$ cat src/rtl/cpu_types_pkg.sv
// Shared CPU-side types: word, RAM handshake state and the arbiter FSM encoding.
package cpu_types_pkg;

   typedef logic [31:0] word_t;

   typedef enum logic [1:0] {
      FREE   = 2'd0,
      BUSY   = 2'd1,
      ACCESS = 2'd2,
      ERROR  = 2'd3
   } ramstate_t;

   typedef enum logic [1:0] {
      IDLE = 2'd0,
      IGNT = 2'd1,
      DGNT = 2'd2
   } arbstate_t;

endpackage

$ cat src/rtl/ram_arbiter.sv
// Single-port RAM arbiter between instruction fetch and data memory. D has priority,
// I is forced after DMAX consecutive D grants; a grant is abandoned after TIMEOUT cycles.
module ram_arbiter
   import cpu_types_pkg::*;
#(
   parameter int unsigned DMAX    = 4,
   parameter int unsigned TIMEOUT = 64
) (
   input  logic      CLK,
   input  logic      RST,
   input  logic      iREN,
   input  word_t     iaddr,
   output word_t     iload,
   output logic      iwait,
   input  logic      dREN,
   input  logic      dWEN,
   input  word_t     daddr,
   input  word_t     dstore,
   output word_t     dload,
   output logic      dwait,
   output logic      ramREN,
   output logic      ramWEN,
   output word_t     ramaddr,
   output word_t     ramstore,
   input  word_t     ramload,
   input  ramstate_t ramstate,
   output logic      ram_err,
   output arbstate_t state_o,
   output logic [3:0] dcnt_o
);

   localparam logic [3:0] DMAX_C    = 4'(DMAX);
   localparam logic [7:0] TLIMIT_C  = 8'(TIMEOUT - 1);

   arbstate_t  state_q, state_d;
   logic [3:0] dcnt_q, dcnt_d;
   logic [7:0] tcnt_q, tcnt_d;

   logic  d_req;
   logic  ram_done;
   logic  timed_out;
   logic  finish;
   logic  xfer_err;
   word_t xfer_load;

   assign state_o = state_q;
   assign dcnt_o  = dcnt_q;

   always_ff @(posedge CLK) begin
      if (RST) begin
         state_q <= IDLE;
         dcnt_q  <= '0;
         tcnt_q  <= '0;
      end else begin
         state_q <= state_d;
         dcnt_q  <= dcnt_d;
         tcnt_q  <= tcnt_d;
      end
   end

   // A timeout completion returns zero data; a RAM completion returns ramload.
   always_comb begin
      d_req     = dREN | dWEN;
      ram_done  = (ramstate == ACCESS) || (ramstate == ERROR);
      timed_out = (tcnt_q == TLIMIT_C);
      finish    = ram_done || timed_out;
      xfer_load = ram_done ? ramload : '0;
      xfer_err  = (ramstate == ERROR) || !ram_done;

      state_d  = state_q;
      dcnt_d   = dcnt_q;
      tcnt_d   = tcnt_q;
      ramREN   = 1'b0;
      ramWEN   = 1'b0;
      ramaddr  = '0;
      ramstore = '0;
      iwait    = iREN;
      dwait    = d_req;
      iload    = '0;
      dload    = '0;
      ram_err  = 1'b0;

      unique case (state_q)
         IDLE: begin
            tcnt_d = '0;
            if (d_req && !(iREN && dcnt_q == DMAX_C)) begin
               state_d = DGNT;
               if (iREN) dcnt_d = (dcnt_q == 4'hF) ? dcnt_q : dcnt_q + 4'd1;
               else      dcnt_d = '0;
            end else if (iREN) begin
               state_d = IGNT;
               dcnt_d  = '0;
            end
         end
         IGNT: begin
            if (!iREN) begin
               state_d = IDLE;
               tcnt_d  = '0;
            end else begin
               ramREN  = 1'b1;
               ramaddr = iaddr;
               if (finish) begin
                  iwait   = 1'b0;
                  iload   = xfer_load;
                  ram_err = xfer_err;
                  state_d = IDLE;
                  tcnt_d  = '0;
               end else begin
                  tcnt_d = tcnt_q + 8'd1;
               end
            end
         end
         DGNT: begin
            if (!d_req) begin
               state_d = IDLE;
               tcnt_d  = '0;
            end else begin
               ramWEN   = dWEN;
               ramREN   = dREN & ~dWEN;
               ramaddr  = daddr;
               ramstore = dstore;
               if (finish) begin
                  dwait   = 1'b0;
                  dload   = xfer_load;
                  ram_err = xfer_err;
                  state_d = IDLE;
                  tcnt_d  = '0;
               end else begin
                  tcnt_d = tcnt_q + 8'd1;
               end
            end
         end
         default: begin
            state_d = IDLE;
            dcnt_d  = '0;
            tcnt_d  = '0;
         end
      endcase
   end

endmodule

$ cat config.mk
export PLATFORM = asap7
export DESIGN_NAME = ram_arbiter
export DESIGN_NICKNAME = d
export VERILOG_FILES = /design/src/rtl/cpu_types_pkg.sv /design/src/rtl/ram_arbiter.sv
export SDC_FILE = /design/constraint.sdc
export NUM_CORES = 1
export LEC_CHECK = 0
export ABC_AREA = 1
export BUFFER_PORTS_ARGS = -buffer_cell BUFx2_ASAP7_75t_R
export CAP_MARGIN = 10
export CORE_ASPECT_RATIO = 1.1
export CORE_MARGIN = 0.5
export CORE_UTILIZATION = 32
export CORNER = TC
export CTS_CLUSTER_SIZE = 24
export DETAILED_ROUTE_END_ITERATION = 12
export PLACE_DENSITY = 0.77
export SLEW_MARGIN = 20
export SYNTH_ARGS = -nofsm -noshare
export SYNTH_HDL_FRONTEND = slang
export SYNTH_SLANG_ARGS = --single-unit
$ cat constraint.sdc
# times in ps, capacitances in fF
create_clock -name CLK -period 265 [get_ports CLK]
set_input_delay 66.25 -clock CLK [delete_from_list [all_inputs] [get_ports CLK]]
set_output_delay 66.25 -clock CLK [all_outputs]
set_load 5 [all_outputs]
**After elaboration in Yosys (flattened, before gate mapping)**

Index checks and enable logic that the tools add are counted.

- Bits in registers: 14
- Logic and storage cells: 68

- $add $sub $neg: 2
- Eq/ne operators: 9
- Multiplexer cells: 40
- Bitwise operators: 4
- Reductions and logical operators: 10

Operator list:

| kind | number |
|---|---|
| 32-bit 2-to-1 mux | 10 |
| 32-bit case mux with 2 select lines | 1 |
| 8-bit 2-to-1 mux | 3 |
| 4-bit 2-to-1 mux | 4 |
| 8-bit case mux with 2 select lines | 1 |
| 1-bit 2-to-1 mux | 12 |
| 2-bit 2-to-1 mux | 5 |
| 8-bit by 1-bit adder with 8-bit output (second input constant) | 1 |
| 8-bit by 6-bit equality test with 1-bit output (second input constant) | 1 |
| 4-bit case mux with 2 select lines | 1 |
| 2-bit equality test (second input constant) | 3 |
| 2-bit case mux with 3 select lines | 1 |
| 4-bit by 1-bit adder with 4-bit output (second input constant) | 1 |
| 4-bit by 3-bit equality test with 1-bit output (second input constant) | 1 |
| 4-bit equality test (second input constant) | 1 |
| 4-bit inequality test (second input constant) | 1 |
| 1-bit case mux with 2 select lines | 2 |
| 1-bit logical OR | 3 |
| 3-bit inequality test (second input constant) | 1 |
| 3-bit AND reduction | 1 |
| 2-bit by 1-bit equality test with 1-bit output (second input constant) | 1 |
| 1-bit logical AND | 2 |
| 1-bit logical NOT | 2 |
| 2-bit logical NOT | 1 |
| other kinds (4) | 5 |

**Logic depth before layout (Yosys ltp)**

Gate-level depths: netlist of the first run.

- Depth in word-level cells: 7
- Mapped depth: 8

**Worst setup path after synthesis of the first run**

No wires, ideal clock.

- Path kind: in2out
- Start: input dWEN
- End: output ramaddr[23]
- Data arrival time: 228.2 ps
- Required time: 198.8 ps
- Path slack: -29.5 ps
- Stages on the path: 5
- Path buffers: 2
- Cell sequence: NOR2x1 -> INVx1 -> BUFx2 -> BUFx2 -> AO32x1

- Longest elaborated chain between the ends: 3

Ends and longest elaborated chain:

| item | line | text |
|---|---|---|
| start, declared | ram_arbiter.sv:16 | `input logic dWEN,` |
| 1-bit bitwise OR | ram_arbiter.sv:63 | `d_req = dREN \| dWEN;` |
| 32-bit 2-to-1 mux | ram_arbiter.sv:114 | `if (!d_req) begin` |
| 32-bit case mux with 2 select lines | ram_arbiter.sv:83 | `unique case (state_q)` |
| end, declared | ram_arbiter.sv:23 | `output word_t ramaddr,` |

No other way between the ends.

**Worst setup path after layout of the first run**

- Start: register state_q[0], in the netlist state_o[0]
- End: output ramaddr[1]

- Longest elaborated chain between the ends: 2
- Elaborated cells between the ends (all ways): 3
- Those cells by class: eq/ne: 2; mux: 1

Ends and longest elaborated chain:

| item | line | text |
|---|---|---|
| start, declared | ram_arbiter.sv:35 | `arbstate_t state_q, state_d;` |
| start signal, assigned | ram_arbiter.sv:55 | `state_q <= state_d;` |
| 2-bit equality test / 2-bit by 1-bit equality test with 1-bit output (equally long branches) | ram_arbiter.sv:83 |  |
| 32-bit case mux with 2 select lines * | ram_arbiter.sv:83 |  |

Every way passes the cells marked *; elsewhere a longest branch is shown, timed or not.

==> flow_summary.json, run 1 <==
{
  "status": "finished with violations",
  "violations": "setup timing",
  "die_height_um": 10.9,
  "drv_cap": 0,
  "dr_total_vias": 4359,
  "holdWs_ps": 35.1,
  "vias_per_cell": 6.75,
  "die-area_sq_um": 109,
  "cpPeakStageDelay_ps": 69,
  "layout-drive-gt1-share": 0.862,
  "hold_viol": 0,
  "grt_overflow_total": 0,
  "period_share": 1.27,
  "cellPowerDensity_nw_per_um2": 5280,
  "wl_per_cell_um": 2.39,
  "core_sq_um": 86.6,
  "dr.pass1.iters": 3,
  "min_path_type": "input port to register",
  "initial_core_util": 0.328,
  "finalSetupViolCount": 141,
  "seq_area_frac_synth": 0.144,
  "power_mw": 0.399,
  "cp-end-kind": "primary output",
  "p_leak_nw": 107,
  "htree_levels": 1,
  "ctsHoldBuffers": 0,
  "clock_skew_ps": 4.30,
  "worst_pin_slew_ps": 64.3,
  "finish.utilization": 0.873,
  "max_clock_freq_mhz": 2970,
  "netlist_area_sq_um": 28.4,
  "drc": 0,
  "crit_fanout": 4,
  "syn-num-nets": 408,
  "clk_pin_slew_ps": 29,
  "track_usage": 0.159,
  "yosysUniqueCellTypes": 23,
  "fin_nets": 710,
  "wl_m4_um": 185,
  "grt_pass1_wl_mm": 2.20,
  "postSynthCellCount": 273,
  "setup_slack_ps": -71.9,
  "hpwl_mm": 1.01,
  "synth_common_cells": "101 x AND3x1, 33 x AO32x1, 33 x BUFx2, 20 x NOR2x1, 18 x INVx1",
  "numClockSinks": 14,
  "yosysWarnings": 1,
  "arrival_ps": 271,
  "m3WireLength_um": 783,
  "ir_drop_v": 0.00225,
  "port_buffers": 273,
  "grt_pass1_vias": 4293,
  "die_w_um": 9.98,
  "yosysMostFrequentCell": "AND3x1",
  "crit_type": "register to primary output",
  "path_cells": "INVx4 > BUFx3 > BUFx6f > AND3x4 > BUFx6f > AO32x1 > BUFx3",
  "crit_slowest_cell": "DFFHQNx1",
  "synthTopCellsByArea": "AND3x1 31%, DFFHQNx1 14%, AO32x1 14%, BUFx2 8.5%, NOR2x1 6.2%",
  "gp_congestion": 0.563,
  "avgSynthCellArea_sq_um": 0.104,
  "required_ps": 199,
  "clk_latency_ps": 45,
  "diodes": 0,
  "ys_seq_elements": 14,
  "cts-root-buf": "BUFx2",
  "slew_headroom": 0.799,
  "startpoint_type": "register",
  "tns_ps": -8071,
  "clk_path_buf_depth": 2,
  "fill_cells": 292,
  "synth-main-ff-cell": "DFFHQNx1",
  "rows": 36,
  "syn_to_final_growth_pct": 166,
  "cts_tree": "built",
  "drt-initial-drc-count": 80,
  "wl_mm": 1.54,
  "netlist.area_leader.share": 0.311,
  "finalCriticalPeriod_ps": 337,
  "wl_m2_um": 448,
  "postRouteAntennaNets": 0,
  "yosys.area.top_type": "AND3x1",
  "cts_buffers": 3,
  "grt_max_degree": 48,
  "ios": 274,
  "synthArstFlopShare": 0,
  "rsz0062_at_grt": "yes",
  "slew_violations": 0
}
-- path summary, 6_finish.rpt --
path,slack [ps],startpoint,to,depth (start not counted)
setup / recovery,-72,state_o[0],ramaddr[1],7
hold reg to reg,80,tcnt_q[7],tcnt_q[7],2
hold / removal,35,RST,dcnt_o[2],2
setup reg to reg,-16,state_o[0],tcnt_q[3],11
-- placed cells by master (no fill, tap or decap), drive strengths merged, types with 6 or more instances in the layout --
| cell | n |
|---|---|
| INV | 21 |
| AND3 | 102 |
| OA21 | 6 |
| AO32 | 33 |
| AOI21 | 7 |
| NOR2 | 24 |
| OAI21 | 8 |
| NAND2 | 6 |
| BUF | 333 |
| DFFHQN | 14 |
-- metrics by stage --
step           cell area, sq um  std cells  setup slack, ps
5_1_grt                    75.6        646            -80.9
2_1_floorplan              37.4        273            -8.13
3_3_place_gp               60.1        616            -26.1
3_5_place_dp               60.1        616            -28.2
6_report                   75.6        646            -71.9
4_1_cts                    73.9        642            -66.9
-- power by group --
group | switching (mW) | internal, mW | leakage [nW] | total (mW)
registers | 0.00250 | 0.0642 | 3.19 | 0.0667
clock network | 0.0223 | 0.0185 | 0.341 | 0.0408
logic | 0.142 | 0.149 | 103 | 0.292
total | 0.167 | 0.232 | 107 | 0.399
-- routing by layer --
layer | vias up | global-route usage | share of wire
M1 | 1599 | - | -
M2 | 2142 | 0.291 | 0.29
M3 | 429 | 0.349 | 0.51
M4 | 189 | 0.0559 | 0.12
M5 | 0 | 0.0711 | 0.080
M6 | 0 | 0 | 0
M7 | - | 0 | 0
-- worst max-delay path, delay by kind of cell, from the launching register on --
family	cells	cell delay, ps
DFF	1	69
AOI/OAI and AO/OA	1	30
and+or+nand+nor	1	29
buffers and inverters	5	96
-- cells by family (layout without fill, tap and decap cells) --
family / Yosys count / after routing / synth area share
xor gates and xnor gates: 8 / 8 / 0.0452
AOI/OAI and AO/OA: 56 / 56 / 0.228
DFF: 14 / 14 / 0.144
and+or+nand+nor: 141 / 142 / 0.463
buffers and inverters: 54 / 354 / 0.120
-- cell type report --
type | count | area [sq um] | share of cell area
Inverter | 21 | 1.09 | 0.0145
Tap cell | 72 | 2.10 | 0.0278
Timing Repair Buffer | 329 | 35.4 | 0.468
Sequential cell | 14 | 4.11 | 0.0544
Multi-Input combinational cell | 206 | 32.6 | 0.431
Clock buffer | 4 | 0.335 | 0.00444
-- repair_timing --
action,4_1_cts,5_1_grt
pin swaps,11,6
cloned,8,2
endpoints found under the setup margin,141,146
gates resized for setup,366,43
hold endpoints to repair,0,0
setup buffers,15,3
-- state kept, by name (all words and copies together), names as in the netlist --
name / cells
tcnt_q: 8
dcnt_o: 4
state_o: 2
Note: power is estimated with default switching activity, not from simulation.
==> run 2, diff against run 1 <==
--- a/config.mk
+++ b/config.mk
@@ -12,10 +12,13 @@
 export CORE_MARGIN = 0.5
 export CORE_UTILIZATION = 32
 export CORNER = TC
+export CTS_CLUSTER_DIAMETER = 40
 export CTS_CLUSTER_SIZE = 24
 export DETAILED_ROUTE_END_ITERATION = 12
 export PLACE_DENSITY = 0.77
+export SETUP_SLACK_MARGIN = 5.0
 export SLEW_MARGIN = 20
 export SYNTH_ARGS = -nofsm -noshare
 export SYNTH_HDL_FRONTEND = slang
 export SYNTH_SLANG_ARGS = --single-unit
+export TNS_END_PERCENT = 20
==> run 2 against run 1 <==
Against the previous run:
- cell area decreased by 11%
- global-route usage fell by 1.2 points
- flip-flop and latch count unchanged
- worst hold slack improved by 5.5 ps
- non-clock buffer count decreased by 12
- the flow still finishes with violations (setup timing)
- worst setup slack better by 7.0 ps
- largest power group unchanged
- combinational power decreased by 14%
- die area unchanged
- maximum frequency increased by 2.1%
==> flow_summary.json, run 2 (synthesis results as in run 1) <==
{
  "finish.utilization": 0.777,
  "largest_reg_flops": 8,
  "clk_pin_slew_ps": 23,
  "fill_cells": 447,
  "dr_total_vias": 4244,
  "wl_m4_um": 215,
  "p_comb_frac": 0.722,
  "numClockSinks": 14,
  "cts_buffers": 3,
  "cpPeakStageDelay_ps": 66,
  "cts_tree": "built",
  "clk_latency_ps": 42,
  "ir_drop_v": 0.00176,
  "slew_headroom": 0.785,
  "crit_slowest_cell": "DFFHQNx1",
  "final_common_cell": "BUFx2",
  "r2r_cells": 11,
  "die_height_um": 10.9,
  "clk_path_buf_depth": 2,
  "m3WireLength_um": 653,
  "finalCriticalPeriod_ps": 330,
  "path_cells": "INVx4 > NOR2x2 > INVx3 > NOR2x2 > BUFx6f > AND3x1 > BUFx3",
  "slew_violations": 0,
  "grt_overflow_total": 0,
  "diodes": 0,
  "arrival_ps": 264,
  "die_w_um": 9.98,
  "ff2ff_setup_slack_ps": -2,
  "internal_power_mw": 0.196,
  "initial_core_util": 0.328,
  "layout-drive-gt1-share": 0.845,
  "clock_skew_ps": 2.65,
  "startpoint_type": "register",
  "cp_common_cell": "NOR2x2",
  "die-area_sq_um": 109,
  "postLayoutCellArea_sq_um": 67.3,
  "p_clk_frac": 0.087,
  "period_share": 1.24,
  "power_mw": 0.347,
  "violations": "setup timing",
  "seq_power_share": 0.191,
  "hold_viol": 0,
  "ios": 274,
  "cp-end-kind": "primary output",
  "fin_nets": 697,
  "max_clock_freq_mhz": 3030,
  "status": "finished with violations",
  "min_path_cells": 2,
  "r2r_end": "tcnt_q[6]",
  "min-delay-start": "RST",
  "hpwl_mm": 1.05,
  "crit_type": "register to primary output",
  "port_buffers": 273,
  "drc": 0,
  "setup_slack_ps": -64.9,
  "wl_mm": 1.40,
  "layout_common_cells": "180 x BUFx2, 76 x BUFx6f, 64 x AND3x4",
  "gp_congestion": 0.565,
  "worst_pin_slew_ps": 68.7,
  "cts-root-buf": "BUFx2",
  "drv_cap": 0,
  "grt_pass1_wl_mm": 2.06,
  "wl_per_cell_um": 2.22,
  "track_usage": 0.147,
  "vias_per_cell": 6.72,
  "critPathTopFamily": "buffers and inverters",
  "p_sw_mw": 0.151,
  "rsz0062_at_grt": "yes",
  "min_path_type": "input port to register",
  "critical_path_buf_inv_count": 4,
  "cellPowerDensity_nw_per_um2": 5160,
  "wl_m2_um": 416,
  "crit_fanout": 8,
  "holdWs_ps": 40.5,
  "core_sq_um": 86.6,
  "ctsHoldBuffers": 0,
  "regToRegStartpoint": "state_o[0]",
  "dr.pass1.iters": 4,
  "postPlaceCellArea_sq_um": 60.7,
  "grt_max_degree": 67,
  "required_ps": 199,
  "postRouteAntennaNets": 0,
  "top_register": "tcnt_q",
  "htree_levels": 1,
  "finalSetupViolCount": 141,
  "grt_pass1_vias": 4129,
  "drt-initial-drc-count": 79,
  "rows": 36,
  "syn_to_final_growth_pct": 137,
  "hold_end": "dcnt_o[1]",
  "p_leak_nw": 89.0,
  "switching_share": 0.434
}
[run 2: final cells by class]
cell class / count / area [sq um] / share of cell area
clock buffer: 3 / 0.219 / 0.00325
inverter: 21 / 1.08 / 0.0160
multi-input combinational: 205 / 29.4 / 0.437
sequential: 14 / 4.08 / 0.0607
tap: 72 / 2.10 / 0.0312
timing repair buffer: 317 / 30.4 / 0.452
[run 2: metal layers]
metal / GRT usage / share of wire
M7: 0 / 0
M4: 0.0819 / 0.15
M6: 0 / 0
M5: 0.0627 / 0.082
M2: 0.284 / 0.30
M3: 0.290 / 0.47
[run 2: worst max path at each step]
stage	slack, ps	to	start	depth (start not counted)
after detailed placement	-20	ramaddr[30]	iREN	5
after global routing	-75	dload[31]	state_o[0]	7
final	-65	dload[31]	state_o[0]	7
after floorplan	-8	ram_err	state_o[1]	6
after global placement	-18	ramaddr[27]	iREN	5
after CTS	-61	dload[31]	state_o[0]	7
[run 2: repair_timing]
item,in CTS,in global routing
setup endpoints to repair,135,143
setup buffers,2,3
resized for setup,174,59
gates cloned,2,1
pin swaps,4,5
[run 2: stage by stage]
| stage | setup TNS [ps] | setup slack, ps | cells |
|---|---|---|---|
| final | -6915 | -64.9 | 632 |
| after global routing | -8135 | -74.7 | 632 |
| after CTS | -6836 | -60.7 | 629 |
| after detailed placement | -1488 | -20.2 | 622 |
| after global placement | -1389 | -17.9 | 622 |
| after floorplan | -657 | -8.13 | 273 |
[run 2: power groups by stage]
stage / Clock (mW) / Combinational (mW) / Sequential [mW]
floorplan: 0 / 0.140 / 0.0683
global placement: 0 / 0.220 / 0.0689
detailed placement: 0 / 0.222 / 0.0689
CTS: 0.0306 / 0.238 / 0.0663
global route: 0.0327 / 0.258 / 0.0663
finish: 0.0303 / 0.250 / 0.0663
==> run 3, diff against run 2 <==
--- a/config.mk
+++ b/config.mk
@@ -8,14 +8,16 @@
 export ABC_AREA = 1
 export BUFFER_PORTS_ARGS = -buffer_cell BUFx2_ASAP7_75t_R
 export CAP_MARGIN = 10
+export CELL_PAD_IN_SITES_DETAIL_PLACEMENT = 0
+export CELL_PAD_IN_SITES_GLOBAL_PLACEMENT = 1
 export CORE_ASPECT_RATIO = 1.1
 export CORE_MARGIN = 0.5
-export CORE_UTILIZATION = 32
+export CORE_UTILIZATION = 20
 export CORNER = TC
 export CTS_CLUSTER_DIAMETER = 40
 export CTS_CLUSTER_SIZE = 24
 export DETAILED_ROUTE_END_ITERATION = 12
-export PLACE_DENSITY = 0.77
+export PLACE_DENSITY = 0.76
 export SETUP_SLACK_MARGIN = 5.0
 export SLEW_MARGIN = 20
 export SYNTH_ARGS = -nofsm -noshare
==> run 3 against run 2 <==
Against the previous run:
- the flow still finishes with violations (setup timing)
- non-clock buffer count shrank 9
- first-iteration DRC count decreased by 38%
- utilization fell by 29 points
- clock power increased by 64%
- flip-flop and latch count stayed put
- cell count up 1.9%
- die area rose by 54%
- via count decreased by 2.9%
- sequential power about the same
- register-to-register slack worse by 10 ps
- cell area up 1.7%
- global-route usage down 6.1 points
- critical endpoint is now ramaddr[19]
==> flow_summary.json, run 3 (synthesis results as in run 1) <==
{
  "clk_latency_ps": 50,
  "die_w_um": 12.4,
  "slew_headroom": 0.684,
  "rows": 46,
  "grt_max_degree": 60,
  "clock_skew_ps": 1.93,
  "grt_pass1_vias": 4031,
  "cellPowerDensity_nw_per_um2": 5400,
  "seqCellArea_sq_um": 4.08,
  "crit_fanout": 15,
  "die_height_um": 13.5,
  "initial_core_util": 0.203,
  "vias_per_cell": 6.40,
  "syn_to_final_growth_pct": 141,
  "cts_buffers": 3,
  "period_share": 1.27,
  "gp_congestion": 0.547,
  "drc": 0,
  "holdWs_ps": 35.6,
  "clk_path_buf_depth": 2,
  "power_mw": 0.370,
  "required_ps": 199,
  "ir_drop_v": 0.00183,
  "diodes": 0,
  "worst_pin_slew_ps": 101,
  "p_leak_nw": 91.8,
  "ctsHoldBuffers": 0,
  "core_sq_um": 140,
  "critical_path_buf_inv_count": 3,
  "port_buffers": 273,
  "finalCriticalPeriod_ps": 337,
  "multi_input_area_sq_um": 29.2,
  "cts-root-buf": "BUFx4",
  "violations": "setup timing",
  "top_register": "tcnt_q",
  "cp-end-kind": "primary output",
  "tns_ps": -8214,
  "crit_type": "register to primary output",
  "hpwl_mm": 1.03,
  "cts_tree": "built",
  "startpoint_type": "register",
  "cp_common_cell": "BUFx6f",
  "ios": 274,
  "status": "finished with violations",
  "arrival_ps": 271,
  "finish.utilization": 0.488,
  "place_ws_ps": -27.4,
  "rsz0062_at_grt": "yes",
  "min_path_type": "input port to register",
  "wl_per_cell_um": 2.01,
  "fill_cells": 654,
  "hold_viol": 0,
  "dr.pass1.iters": 3,
  "drt-initial-drc-count": 49,
  "largest_reg_flops": 8,
  "wl_mm": 1.29,
  "grt_pass1_wl_mm": 1.88,
  "clk_pin_slew_ps": 19,
  "dr_total_vias": 4119,
  "die-area_sq_um": 167,
  "postRouteAntennaNets": 0,
  "layout_common_cells": "165 x BUFx2, 94 x BUFx6f, 63 x AND3x4",
  "crit_slowest_cell": "DFFHQNx1",
  "setup_slack_ps": -71.8,
  "numClockSinks": 14,
  "htree_levels": 1,
  "postPlaceCellArea_sq_um": 60.4,
  "postLayoutCellArea_sq_um": 68.4,
  "finalSetupViolCount": 142,
  "max_clock_freq_mhz": 2970,
  "critPathTopFamily": "buffers and inverters",
  "track_usage": 0.0859,
  "drv_cap": 0,
  "fin_nets": 688,
  "path_cells": "BUFx3 > AND3x4 > BUFx6f > AO32x2 > BUFx6f",
  "layout-drive-gt1-share": 0.839,
  "stdcell_count": 644,
  "dp.cells": 635,
  "cpPeakStageDelay_ps": 63,
  "grt_overflow_total": 0,
  "final_common_cell": "BUFx2",
  "slew_violations": 0
}
[run 3: cell types whose count changed in the layout (fill, tap and decap cells not counted), moves of 2 or more]
cell / delta
BUFx6f: +18
BUFx3: -16
BUFx2: -15
BUFx4: +3
BUFx12f: +2
INVx2: +2
INVx3: -2
NOR2x1: +2
NOR2x2: -2
[run 3: final cells by class]
cell class              count  area share
repair buffers            308       0.453
multi-input cells         205       0.426
flip-flops and latches     14      0.0597
well taps                  92      0.0392
inverters                  21      0.0153
clock buffers               4     0.00618
[run 3: path summary, 6_finish.rpt]
check | from | to | slack, ps | depth (start not counted)
min reg2reg | tcnt_q[2] | tcnt_q[2] | 78 | 2
min | RST | dcnt_o[2] | 36 | 2
max | state_o[1] | ramaddr[19] | -72 | 5
max reg2reg | state_o[0] | tcnt_q[7] | -13 | 10
[run 3: layer usage]
metal  wire length (um)  up-vias  GRT usage
M7                    0        -          0
M2                  406     2044      0.169
M6                    0        0          0
M4                  141      176     0.0276
M5                  118        0     0.0384
M1                    -     1553          -
M3                  625      346      0.181
[run 3: what timing repair did]
action	in CTS	in global routing
setup buffers	2	2
gates cloned	0	1
endpoints found under the setup margin	143	145
resized for setup	233	56
pin swaps	5	2
[run 3: power breakdown]
group	leakage [nW]	total, mW	internal (mW)	switching [mW]
logic	88.3	0.254	0.125	0.128
clock network	0.495	0.0496	0.0273	0.0223
registers	3.08	0.0662	0.0642	0.00200
total	91.8	0.370	0.217	0.152
[run 3: worst register-to-register path: cells and delay by family, from the launching register on]
kind / cells / stage delay (ps)
compound gates: 1 / 49
buf+inv: 5 / 83
flops: 1 / 65
simple gates: 4 / 75
